File: config.mk
export PLATFORM = asap7
export DESIGN_NAME = column_chunk_decoder
export DESIGN_NICKNAME = d
export VERILOG_FILES = /design/src/rtl/column_chunk_decoder.sv
export SDC_FILE = /design/constraint.sdc
export NUM_CORES = 1
export LEC_CHECK = 0
export BUFFER_PORTS_ARGS = -buffer_cell BUFx2_ASAP7_75t_R
export CORE_MARGIN = 1
export CORE_UTILIZATION = 53
export CORNER = BC
export DETAILED_ROUTE_END_ITERATION = 16
export PLACE_DENSITY = 0.77
export SLEW_MARGIN = 25
export SYNTH_ARGS = -nofsm -noshare
export SYNTH_HDL_FRONTEND = slang
export SYNTH_SLANG_ARGS = --single-unit
File: constraint.sdc
# times in ps, capacitances in fF
create_clock -name clk -period 218 [get_ports clk]
set_input_delay 21.8 -clock clk [delete_from_list [all_inputs] [get_ports clk]]
set_output_delay 21.8 -clock clk [all_outputs]
set_load 5 [all_outputs]
File: src/rtl/column_chunk_decoder.sv
// Column bitmap chunk decoder: collects one frame of CHUNK_W-bit chunks and
// reports the lowest marked row, plus empty-frame and multiple-mark flags.
module column_chunk_decoder #(
  parameter int ROWS    = 480,
  parameter int CHUNK_W = 16,
  parameter int IDX_W   = 10
) (
  input  logic               clk,
  input  logic               rst,
  input  logic               frame_start,
  input  logic               chunk_valid,
  input  logic [CHUNK_W-1:0] chunk_data,
  output logic               chunk_ready,
  output logic               row_valid,
  output logic [IDX_W-1:0]   row_index,
  output logic               row_none,
  output logic               row_multi,
  output logic               frame_abort,
  output logic               busy
);

  localparam int NUM_CHUNKS = ROWS / CHUNK_W;
  localparam int CNT_W      = (NUM_CHUNKS > 1) ? $clog2(NUM_CHUNKS) : 1;
  localparam int POS_W      = (CHUNK_W > 1) ? $clog2(CHUNK_W) : 1;
  localparam logic [CNT_W-1:0] LAST_CHUNK = CNT_W'(NUM_CHUNKS - 1);

  typedef enum logic [1:0] {
    IDLE    = 2'd0,
    COLLECT = 2'd1,
    REPORT  = 2'd2
  } state_t;

  state_t             state, state_nxt;
  logic [CNT_W-1:0]   count, count_nxt;
  logic               found, found_nxt;
  logic               multi, multi_nxt;
  logic [IDX_W-1:0]   idx, idx_nxt;
  logic               row_valid_nxt, row_none_nxt, row_multi_nxt, frame_abort_nxt;
  logic [IDX_W-1:0]   row_index_nxt;

  logic               accept;
  logic               chunk_any, chunk_many, pos_hit;
  logic [POS_W-1:0]   low_pos;
  logic [IDX_W-1:0]   chunk_row;

  assign chunk_ready = (state == COLLECT) && !frame_start;
  assign busy        = (state != IDLE);
  assign accept      = chunk_valid && chunk_ready;

  // Priority scan from bit 0: the first set bit wins.
  always_comb begin
    low_pos = '0;
    pos_hit = 1'b0;
    for (int j = 0; j < CHUNK_W; j++) begin
      if (chunk_data[j] && !pos_hit) begin
        low_pos = POS_W'(j);
        pos_hit = 1'b1;
      end
    end
  end

  assign chunk_any  = |chunk_data;
  // Clearing the lowest set bit leaves something only if two or more were set.
  assign chunk_many = |(chunk_data & (chunk_data - CHUNK_W'(1)));
  assign chunk_row  = IDX_W'(count) * IDX_W'(CHUNK_W) + IDX_W'(low_pos);

  // NOTE: every output of this block gets a default first so no path leaves
  // a variable unassigned, which would otherwise infer a latch.
  always_comb begin
    state_nxt       = state;
    count_nxt       = count;
    found_nxt       = found;
    multi_nxt       = multi;
    idx_nxt         = idx;
    row_valid_nxt   = 1'b0;
    frame_abort_nxt = 1'b0;
    row_index_nxt   = row_index;
    row_none_nxt    = row_none;
    row_multi_nxt   = row_multi;

    unique case (state)
      IDLE: begin
        if (frame_start) begin
          state_nxt = COLLECT;
          count_nxt = '0;
          found_nxt = 1'b0;
          multi_nxt = 1'b0;
          idx_nxt   = '0;
        end
      end

      COLLECT: begin
        if (frame_start) begin
          frame_abort_nxt = 1'b1;
          count_nxt       = '0;
          found_nxt       = 1'b0;
          multi_nxt       = 1'b0;
          idx_nxt         = '0;
        end else if (accept) begin
          if (chunk_any) begin
            if (!found) begin
              idx_nxt   = chunk_row;
              found_nxt = 1'b1;
              multi_nxt = chunk_many;
            end else begin
              multi_nxt = 1'b1;
            end
          end
          if (count == LAST_CHUNK) begin
            // Results are registered on entry so they are valid throughout REPORT.
            state_nxt     = REPORT;
            row_valid_nxt = 1'b1;
            row_index_nxt = found_nxt ? idx_nxt : '0;
            row_none_nxt  = !found_nxt;
            row_multi_nxt = multi_nxt;
          end else begin
            count_nxt = count + CNT_W'(1);
          end
        end
      end

      REPORT: begin
        state_nxt = frame_start ? COLLECT : IDLE;
        count_nxt = '0;
        found_nxt = 1'b0;
        multi_nxt = 1'b0;
        idx_nxt   = '0;
      end

      default: state_nxt = IDLE;
    endcase
  end

  // NOTE: sequential state uses non-blocking assignments so every register
  // samples the pre-edge values regardless of statement order.
  always_ff @(posedge clk) begin
    if (rst) begin
      state       <= IDLE;
      count       <= '0;
      found       <= 1'b0;
      multi       <= 1'b0;
      idx         <= '0;
      row_valid   <= 1'b0;
      row_index   <= '0;
      row_none    <= 1'b0;
      row_multi   <= 1'b0;
      frame_abort <= 1'b0;
    end else begin
      state       <= state_nxt;
      count       <= count_nxt;
      found       <= found_nxt;
      multi       <= multi_nxt;
      idx         <= idx_nxt;
      row_valid   <= row_valid_nxt;
      row_index   <= row_index_nxt;
      row_none    <= row_none_nxt;
      row_multi   <= row_multi_nxt;
      frame_abort <= frame_abort_nxt;
    end
  end

endmodule
==> results.md, run 1 <==
- Least-Margin Pin Slew: 52.2 ps
- Clock Latency Late Sink: 37 ps
- Pin count of the biggest net entering global routing: 18
- Die Area: 92.8 sq um
- GP Congestion: 0.528
- Most frequent cells after synthesis: INVx1 (42), DFFHQNx1 (33), NOR2x1 (17), OR3x1 (17), OA211x2 (15)
- Layout Skew: 3.22 ps
- Area share of fa/ha/maj cells after synthesis: 0.849%
- Endpoint, Worst Hold: frame_abort
- Status: completed
- Routed vias: 2349
- R2r startpoint: count[1]
- Vias per cell: 6.79
- Hold Slack: 0.277 ps
- Area post-placement: 34.9 sq um
- Mapped Nets: 272
- Cts repair resizes: 0
- Final period util: 89.8%
- Starting Density: 56.1%
- First-pass GRT wire length: 940 microns
- Largest family of logic cells by synthesized area: compound AO/OA/AOI/OAI gates
- Avg Cell Area, Syn: 0.123 sq um
- Max Clock Freq: 5110 MHz
- Area share of and/or/nand/nor cells after synthesis: 25.4%
- Pre-CTS WS: 15.3 ps
- Hold Path Stages: 2
- DRT Wirelength: 569 microns
- CP required: 247 ps
- Yosys top cell by area: DFFHQNx1
- Cts hold-fix bufs: 0
- Setup Viol. Count Final: 0
- Slew HR: 83.7%
- Post-route DRC: 0
- Power density over the cells: 13500 nW/um^2
- Crit Reg-Reg Endpoint: count[2]
- Top cells by area, synth: DFFHQNx1 (31%), INVx1 (5.9%), OA211x2 (5.7%), NOR2x1 (4.8%), OR3x1 (4.8%)
- Max Slew Vio Count: 0
- Synth Cell Area: 30.9 sq um
- Clock slew at reported path FFs: 23 ps
- Nets: 311
- Clk root buf: BUFx2
- R2R setup slack: 22 ps
- Synth warn: 1
- CTS Buf Count: 5
- RSZ-0062 raised after global routing: false
- Crit end category: flip-flop
- Netlist cell types: 37
- DRT Pass-1 Iters: 4
- Die Ht: 9.63 microns
- Register bit total from synthesis: 33
- Xor/xnor share of the synthesized area: 0%
- Sink Count: 33
- Arrival time at the worst endpoint: 224 ps
- Post-synth top flop: DFFHQNx1
- Mapped Cells: 252
- Top cell type's share of synthesized area: 31.1%
- Design area: 35.8 sq um
- Sequential area share after synthesis: 31.1%
- Worst setup margin: 22.3 ps
- Fin. Hold Viols: 0
- # IOs: 36
- Final Critical Period: 196 ps
- Max H-tree Level: 2
- Layout cell share with drive strength beyond 1: 39.0%
- GRT Overall Usage: 7.94%
- Crit-path max FO: 6
- Ant diodes: 0
- DIE WIDTH: 9.63 microns
- CTS max path bufs: 2
- Core Area: 55.1 sq um
- CTS tree: done
- Final HPWL DP: 447 microns
- Rows: 27
- Max Cap Viol: 0
- Lkg Pwr: 21.9 nW
- Routed Antenna Nets: 0
- P&R area growth vs syn: 15.8%
- Fraction of registers with async set/reset: 0%
- Final core occ: 64.9%
- Vias in the first global route: 2175
- Min-Delay Path Class: input pin to flip-flop
- Post-CTS Setup Bufs: 0
- Min-Delay Startpoint: frame_start
- DRT iter0 DRCs: 79
- Top-count cell post-synth: INVx1
- Crit path kind: flip-flop to flip-flop
- Congestion Overflow GR: 0
- Reg2reg path depth: 5
- PortBufs: 35
- Max VDD drop: 0.00339 V
- Startpoint Class: flip-flop
- Post-synthesis compound-gate area fraction: 31.4%
- Final setup TNS: 0 ps
- Routed len/inst: 1.64 microns
[metrics by stage]
stage	std cells	total power [mW]
after floorplan	252	0.295
after global placement	338	0.314
after detailed placement	338	0.315
after CTS	346	0.482
after global routing	346	0.492
final	346	0.481
[critical path, cell delays in order (launching register included)]
cell and delay [ps]:
DFFHQNx1 42, INVx1 12, OR5x1 41, OR4x1 47, NAND3x1 24, AND3x1 21
[state kept, by name, summed over array words and instances, names as in the netlist]
signal,cells
state,2
found,1
row_none,1
row_multi,1
count,5
row_index,10
idx,10
frame_abort,1
row_valid,1
multi,1
[report_power, final]
part           internal (mW)  total (mW)  switching, mW
clock                 0.0983       0.176         0.0777
sequential             0.229       0.232        0.00263
combinational         0.0326      0.0736         0.0410
[cell families after synthesis]
| family | count (synthesis) |
|---|---|
| and+or+nand+nor | 82 |
| buffers and inverters | 62 |
| AOI/OAI and AO/OA | 73 |
| DFF | 33 |
| adders and majority gates | 2 |
[worst max-delay path by stage]
stage                        startpoint        end
final                          count[1]   count[2]
after global routing           count[1]   count[2]
after CTS                      count[1]   count[2]
after detailed placement  chunk_data[8]     idx[7]
after global placement    chunk_data[2]  row_multi
after floorplan                state[1]   row_none
[final cells by class]
type	count	area [sq um]
Tap cell	54	1.57
Multi-Input combinational cell	157	17.8
Timing Repair Buffer	51	3.95
Fill cell	314	19.3
Inverter	43	1.90
Clock buffer	8	0.904
Sequential cell	33	9.62
[per-layer routing]
layer / part of all wire [%] / track usage (%) / wire (microns)
M4: 8.6 / 2.85 / 49
M2: 42 / 19.0 / 239
M5: 3.7 / 1.75 / 21
M6: 0 / 0 / 0
M7: 0 / 0 / 0
M3: 45 / 15.1 / 258
[layout by cell type, fill, tap and decap left out, types with 2 or more instances in the layout]
cell,instances
OA22x2,3
AND2x2,6
OA211x2,15
BUFx12,2
OR5x1,2
OAI22x1,6
OR4x1,8
AO32x1,3
NOR2x1,17
OR3x1,17
AO22x1,2
AO33x2,2
NAND2x1,8
INVx1,42
AOI21x1,6
OA21x2,6
OAI21x1,3
MAJx2,2
NAND3x1,3
BUFx3,16
OR2x2,11
AO221x1,3
AND3x1,4
NOR3x1,3
OA31x2,5
AO31x2,2
AOI221x1,3
AO21x1,12
DFFHQNx1,33
BUFx2,41
(Power assumes the default switching activity.)
==> run 2, diff against run 1 <==
CORE_UTILIZATION = 25   (was 53)
GPL_TIMING_DRIVEN = 0   (was not set)
PLACE_DENSITY = 0.44   (was 0.77)
==> run 2 against run 1 <==
Cell area increased by 3.3%; worst hold slack improved by 5.4 ps; sequential share of layout area decreased by 0.86 points; combinational power increased by 3.4%; critical path depth increased by 3; clock skew decreased by 1.5 ps; die area increased by 85%; sequential cell count unchanged; largest cell class unchanged; wire length increased by 28%; count of clock-buffer cells in the layout decreased by 1.
==> results.md, run 2 (synthesis gave the netlist of run 1 again) <==
- Max H-tree Level: 2 (unchanged)
- Fin. Hold Viols: 0 (unchanged)
- WL M3: 345 microns (+34%)
- Endpoint, Worst Hold: row_valid
- Post-CTS Setup Bufs: 0 (unchanged)
- Post-route DRC: 0 (unchanged)
- GP Congestion: 0.526 (-0.32%)
- CTS tree: done
- R2r startpoint: state[1]
- Filler instances: 566 (+80%)
- Starting Density: 25.8% (-30 points)
- Ant diodes: 0 (unchanged)
- WL M4: 57 microns (+16%)
- Die Ht: 13.1 microns (+36%)
- Post-route insts no fill: 374 (+8.1%)
- Vias per cell: 6.46 (-4.8%)
- Area of the multi-input gates: 17.9 sq um (+0.49%)
- Crit end category: flip-flop
- Nets: 314 (+0.96%)
- Least-Margin Pin Slew: 54.7 ps (+2.52 ps)
- Clock slew at reported path FFs: 17 ps (-5 ps)
- Layout Skew: 1.71 ps (-1.51 ps)
- Register area: 9.62 sq um (unchanged)
- Setup Viol. Count Final: 0 (unchanged)
- DIE WIDTH: 13.1 microns (+36%)
- DRT Wirelength: 728 microns (+28%)
- DR top layer: M5
- Wl on M2: 312 microns (+31%)
- Routed vias: 2416 (+2.9%)
- Startpoint Class: flip-flop
- Sink Count: 33 (unchanged)
- Placed Cells: 366 (+8.3%)
- Routed Antenna Nets: 0 (unchanged)
- Leading cell types in the layout, fill and taps excluded: BUFx2 (47), INVx1 (42), DFFHQNx1 (33)
- RSZ-0062 raised after global routing: false
- Biggest regs: idx: 10 flops, row_index: 10 flops, count: 5 flops
- Pin count of the biggest net entering global routing: 11 (-7)
- Min-Delay Path Class: input pin to flip-flop
- Die Area: 172 sq um (+85%)
- Max Cap Viol: 0 (unchanged)
- R2R setup slack: 11 ps (-12 ps)
- First-pass GRT wire length: 1.14 mm (+21%)
- Min-Delay Startpoint: rst
- CP required: 258 ps (+11 ps)
- Final period util: 95.2% (+5.4 points)
- Crit Reg-Reg Endpoint: row_none
- Rows: 40 (+48%)
- Max Slew Vio Count: 0 (unchanged)
- Clock Latency Late Sink: 41 ps (+4 ps)
- Slew HR: 82.9% (-0.79 points)
- Reg2reg path depth: 8 (+3)
- Final Critical Period: 207 ps (+11.7 ps)
- Congestion Overflow GR: 0 (unchanged)
- Crit path kind: flip-flop to flip-flop
- CTS Buf Count: 5 (unchanged)
- Hold Path Stages: 3 (+1)
- Arrival time at the worst endpoint: 247 ps (+23 ps)
- CTS max path bufs: 2 (unchanged)
- DRT iter0 DRCs: 57 (-28%)
- Final HPWL DP: 543 microns (+22%)
- Most common cell after layout, fill and taps aside: BUFx2
- Power density over the cells: 14000 nW/um^2 (+4.3%)
- Power, Total: 0.519 mW (+7.7%)
- # IOs: 36 (unchanged)
- Crit-path max FO: 10 (+4)
- PortBufs: 34 (-2.9%)
- Core Area: 120 sq um (+120%)
- Vias in the first global route: 2226 (+2.3%)
- P&R area growth vs syn: 19.6%
- Lkg Pwr: 22.3 nW (+1.6%)
- Max VDD drop: 0.00751 V (+120%)
- GRT Overall Usage: 5.09% (-2.9 points)
- Routed len/inst: 1.95 microns (+18%)
- Status: completed
- Clk root buf: BUFx4
- Max Clock Freq: 4820 MHz (-5.7%)
- Layout cell share with drive strength beyond 1: 39.5% (+0.41 points)
- DRT Pass-1 Iters: 3 (-1)
## run 2: cell count changes in the layout (fill, tap and decap cells not counted), sizes merged
cell  previous run  this run
BUF             59        61
## run 2: metal layers
| metal | track usage (%) | vias to the layer above |
|---|---|---|
| M1 | - | 967 |
| M2 | 12.1 | 1314 |
| M3 | 9.80 | 113 |
| M4 | 1.83 | 22 |
| M5 | 1.00 | 0 |
| M6 | 0 | 0 |
| M7 | 0 | - |
## run 2: cell type report
cell class / count / share of cell area (%)
buffer: 19 / 4.26
clock buffer: 7 / 2.88
inverter: 43 / 5.13
multi-input combinational: 157 / 48.5
sequential: 33 / 26.0
tap: 80 / 6.31
timing repair buffer: 35 / 6.91
## run 2: what timing repair did
action                                  in CTS  in global routing
resized for setup                            0                  2
endpoints found under the setup margin       0                  3
hold buffers                                 1                  0
hold endpoints to repair                     1                  0
## run 2: metrics by stage
step / hold slack [ps] / setup TNS [ps] / setup slack [ps] / util (%) / instance area (sq um)
2_1_floorplan: 22.5 / 0 / 15.8 / - / 30.9
5_1_grt: 6.29 / 0 / 3.04 / 30.9 / 36.9
6_report: 5.71 / 0 / 10.5 / 30.9 / 36.9
3_5_place_dp: 35.3 / -3.47 / -2.92 / 29.9 / 35.7
3_3_place_gp: 35.1 / -6.68 / -2.73 / 29.9 / 35.7
4_1_cts: 6.52 / 0 / 0.834 / 30.8 / 36.8
## run 2: where the power goes
part / switching (mW) / total (mW) / internal (mW)
registers: 0.00195 / 0.232 / 0.230
clock network: 0.0834 / 0.210 / 0.127
logic: 0.0429 / 0.0761 / 0.0332
total: 0.128 / 0.519 / 0.390
## run 2: how the worst max path moves through the flow
stage / start / to / slack [ps] / cells past startpoint
2_1_floorplan: state[1] / row_none / 16 / 8
5_1_grt: state[1] / row_none / 3 / 8
3_3_place_gp: state[1] / row_none / -3 / 8
4_1_cts: state[1] / row_none / 0.8 / 8
3_5_place_dp: state[1] / row_none / -3 / 8
6_report: state[1] / row_none / 11 / 8
## run 2: critical path: stages, from the launching register on
cell and delay, ps:
DFFHQNx1 37, BUFx2 22, INVx2 10, OR4x1 25, BUFx3 20, OR2x6 23, BUFx3 21, AO21x1 19
OA211x2 25
==> run 3, diff against run 2 <==
clock period = 260 ps   (was 218 ps; I/O delays follow)
==> run 3 against run 2 <==
Combinational power shrank 17%; global-route usage is the same; register-to-register slack gained 33 ps; critical endpoint unchanged.
==> results.md, run 3 (synthesis gave the netlist of run 1 again) <==
- Status: completed
- Biggest regs: idx: 10 flops, row_index: 10 flops, count: 5 flops
- Post-CTS Setup Bufs: 0 (unchanged)
- Final Critical Period: 216 ps (+8.96 ps)
- Least-Margin Pin Slew: 54.0 ps (-0.725 ps)
- Routed vias: 2429 (+0.54%)
- Crit path kind: flip-flop to flip-flop
- DRT iter0 DRCs: 60 (+5.3%)
- Setup Viol. Count Final: 0 (unchanged)
- P&R area growth vs syn: 19.0%
- DRT Pass-1 Iters: 3 (unchanged)
- Min-Delay Path Class: input pin to flip-flop
- CP required: 300 ps (+42 ps)
- Vias per cell: 6.51 (+0.81%)
- GRT Overall Usage: 5.09% (unchanged)
- Sink Count: 33 (unchanged)
- Rows: 40 (unchanged)
- Nets: 313 (-0.32%)
- First-pass GRT wire length: 1.14 mm (unchanged)
- Final HPWL DP: 543 microns (unchanged)
- CTS Buf Count: 5 (unchanged)
- # IOs: 36 (unchanged)
- DIE WIDTH: 13.1 microns (unchanged)
- Max H-tree Level: 2 (unchanged)
- Cts hold-fix bufs: 0 (-1)
- CTS tree: done
- Final setup TNS: 0 ps (unchanged)
- Ant diodes: 0 (unchanged)
- Starting Density: 25.8% (unchanged)
- Clock Latency Late Sink: 41 ps (about the same)
- Area post-placement: 35.7 sq um (unchanged)
- Layout cell share with drive strength beyond 1: 39.2% (-0.21 points)
- Final period util: 83.2% (-12 points)
- Filler instances: 564 (-0.35%)
- Die Ht: 13.1 microns (unchanged)
- Vias in the first global route: 2218 (-0.36%)
- Crit end category: flip-flop
- Arrival time at the worst endpoint: 256 ps (+9 ps)
- Routed Antenna Nets: 0 (unchanged)
- Leading cell types in the layout, fill and taps excluded: BUFx2 (47), INVx1 (42), DFFHQNx1 (33)
- Lkg Pwr: 22.0 nW (-1.3%)
- Routed len/inst: 1.96 microns (+0.68%)
- Max Clock Freq: 4620 MHz (-4.1%)
- Max Slew Vio Count: 0 (unchanged)
- Cts repair resizes: 0 (unchanged)
- Layout Skew: 1.68 ps (-0.0269 ps)
- Core Area: 120 sq um (unchanged)
- Slew HR: 83.1% (+0.23 points)
- GP Congestion: 0.526 (unchanged)
- CTS max path bufs: 2 (unchanged)
- Fin. Hold Viols: 0 (unchanged)
- RSZ-0062 raised after global routing: false
- PortBufs: 34 (unchanged)
- Power density over the cells: 11800 nW/um^2 (-16%)
- Max Cap Viol: 0 (unchanged)
- Post-route DRC: 0 (unchanged)
- Hold Slack: 2.60 ps (-3.11 ps)
- Design area: 36.8 sq um (-0.47%)
- Congestion Overflow GR: 0 (unchanged)
- Clk root buf: BUFx4
- Clock slew at reported path FFs: 17 ps (about the same)
- Pin count of the biggest net entering global routing: 11 (unchanged)
- Die Area: 172 sq um (unchanged)
- Crit-path max FO: 10 (unchanged)
- DRT Wirelength: 731 microns (+0.41%)
- Max VDD drop: 0.00630 V (-16%)
- Startpoint Class: flip-flop
- Most common cell after layout, fill and taps aside: BUFx2
## run 3: per-layer routing
layer	wire [microns]	track usage, %	vias up	share of wire, %
M4	57	1.83	17	7.8
M7	0	0	-	0
M2	315	12.1	1338	43
M3	345	9.80	109	47
M5	11	1.00	0	1.5
M1	-	-	965	-
M6	0	0	0	0
## run 3: worst max-delay path, stage by stage (launching register included)
cell and delay (ps):
DFFHQNx1 37, BUFx2 22, INVx2 10, OR4x1 25, BUFx2 23, OR2x2 27
BUFx3 23, AO21x1 19, OA211x2 25
## run 3: worst paths after layout
check	startpoint	cells past startpoint	to	slack, ps
worst min register to register	idx[1]	1	idx[1]	35
worst min-delay path	frame_start	2	frame_abort	3
worst max-delay path	state[1]	8	row_none	44
worst max register to register	state[1]	8	row_none	44
## run 3: layout make-up
class	instances	area, sq um	area share [%]
repair buffers	34	2.48	6.74
well taps	80	2.33	6.34
clock buffers	7	1.06	2.89
inverters	43	1.90	5.15
multi-input cells	157	17.8	48.5
plain buffers	19	1.56	4.24
flip-flops and latches	33	9.62	26.2
## run 3: per-stage QoR
stage               std cells  utilization (%)  setup WS (ps)  power [mW]
floorplan                 252                -           57.8       0.247
global placement          366             29.9           36.3       0.266
detailed placement        366             29.9           37.2       0.265
CTS                       373             30.8           42.8       0.437
global route              373             30.8           36.1       0.445
finish                    373             30.8           43.6       0.434
## run 3: power breakdown
group	leakage, nW	internal [mW]	switching, mW	total [mW]
Sequential	5.43	0.193	0.00163	0.195
Combinational	15.7	0.0275	0.0359	0.0634
Clock	0.924	0.106	0.0699	0.176
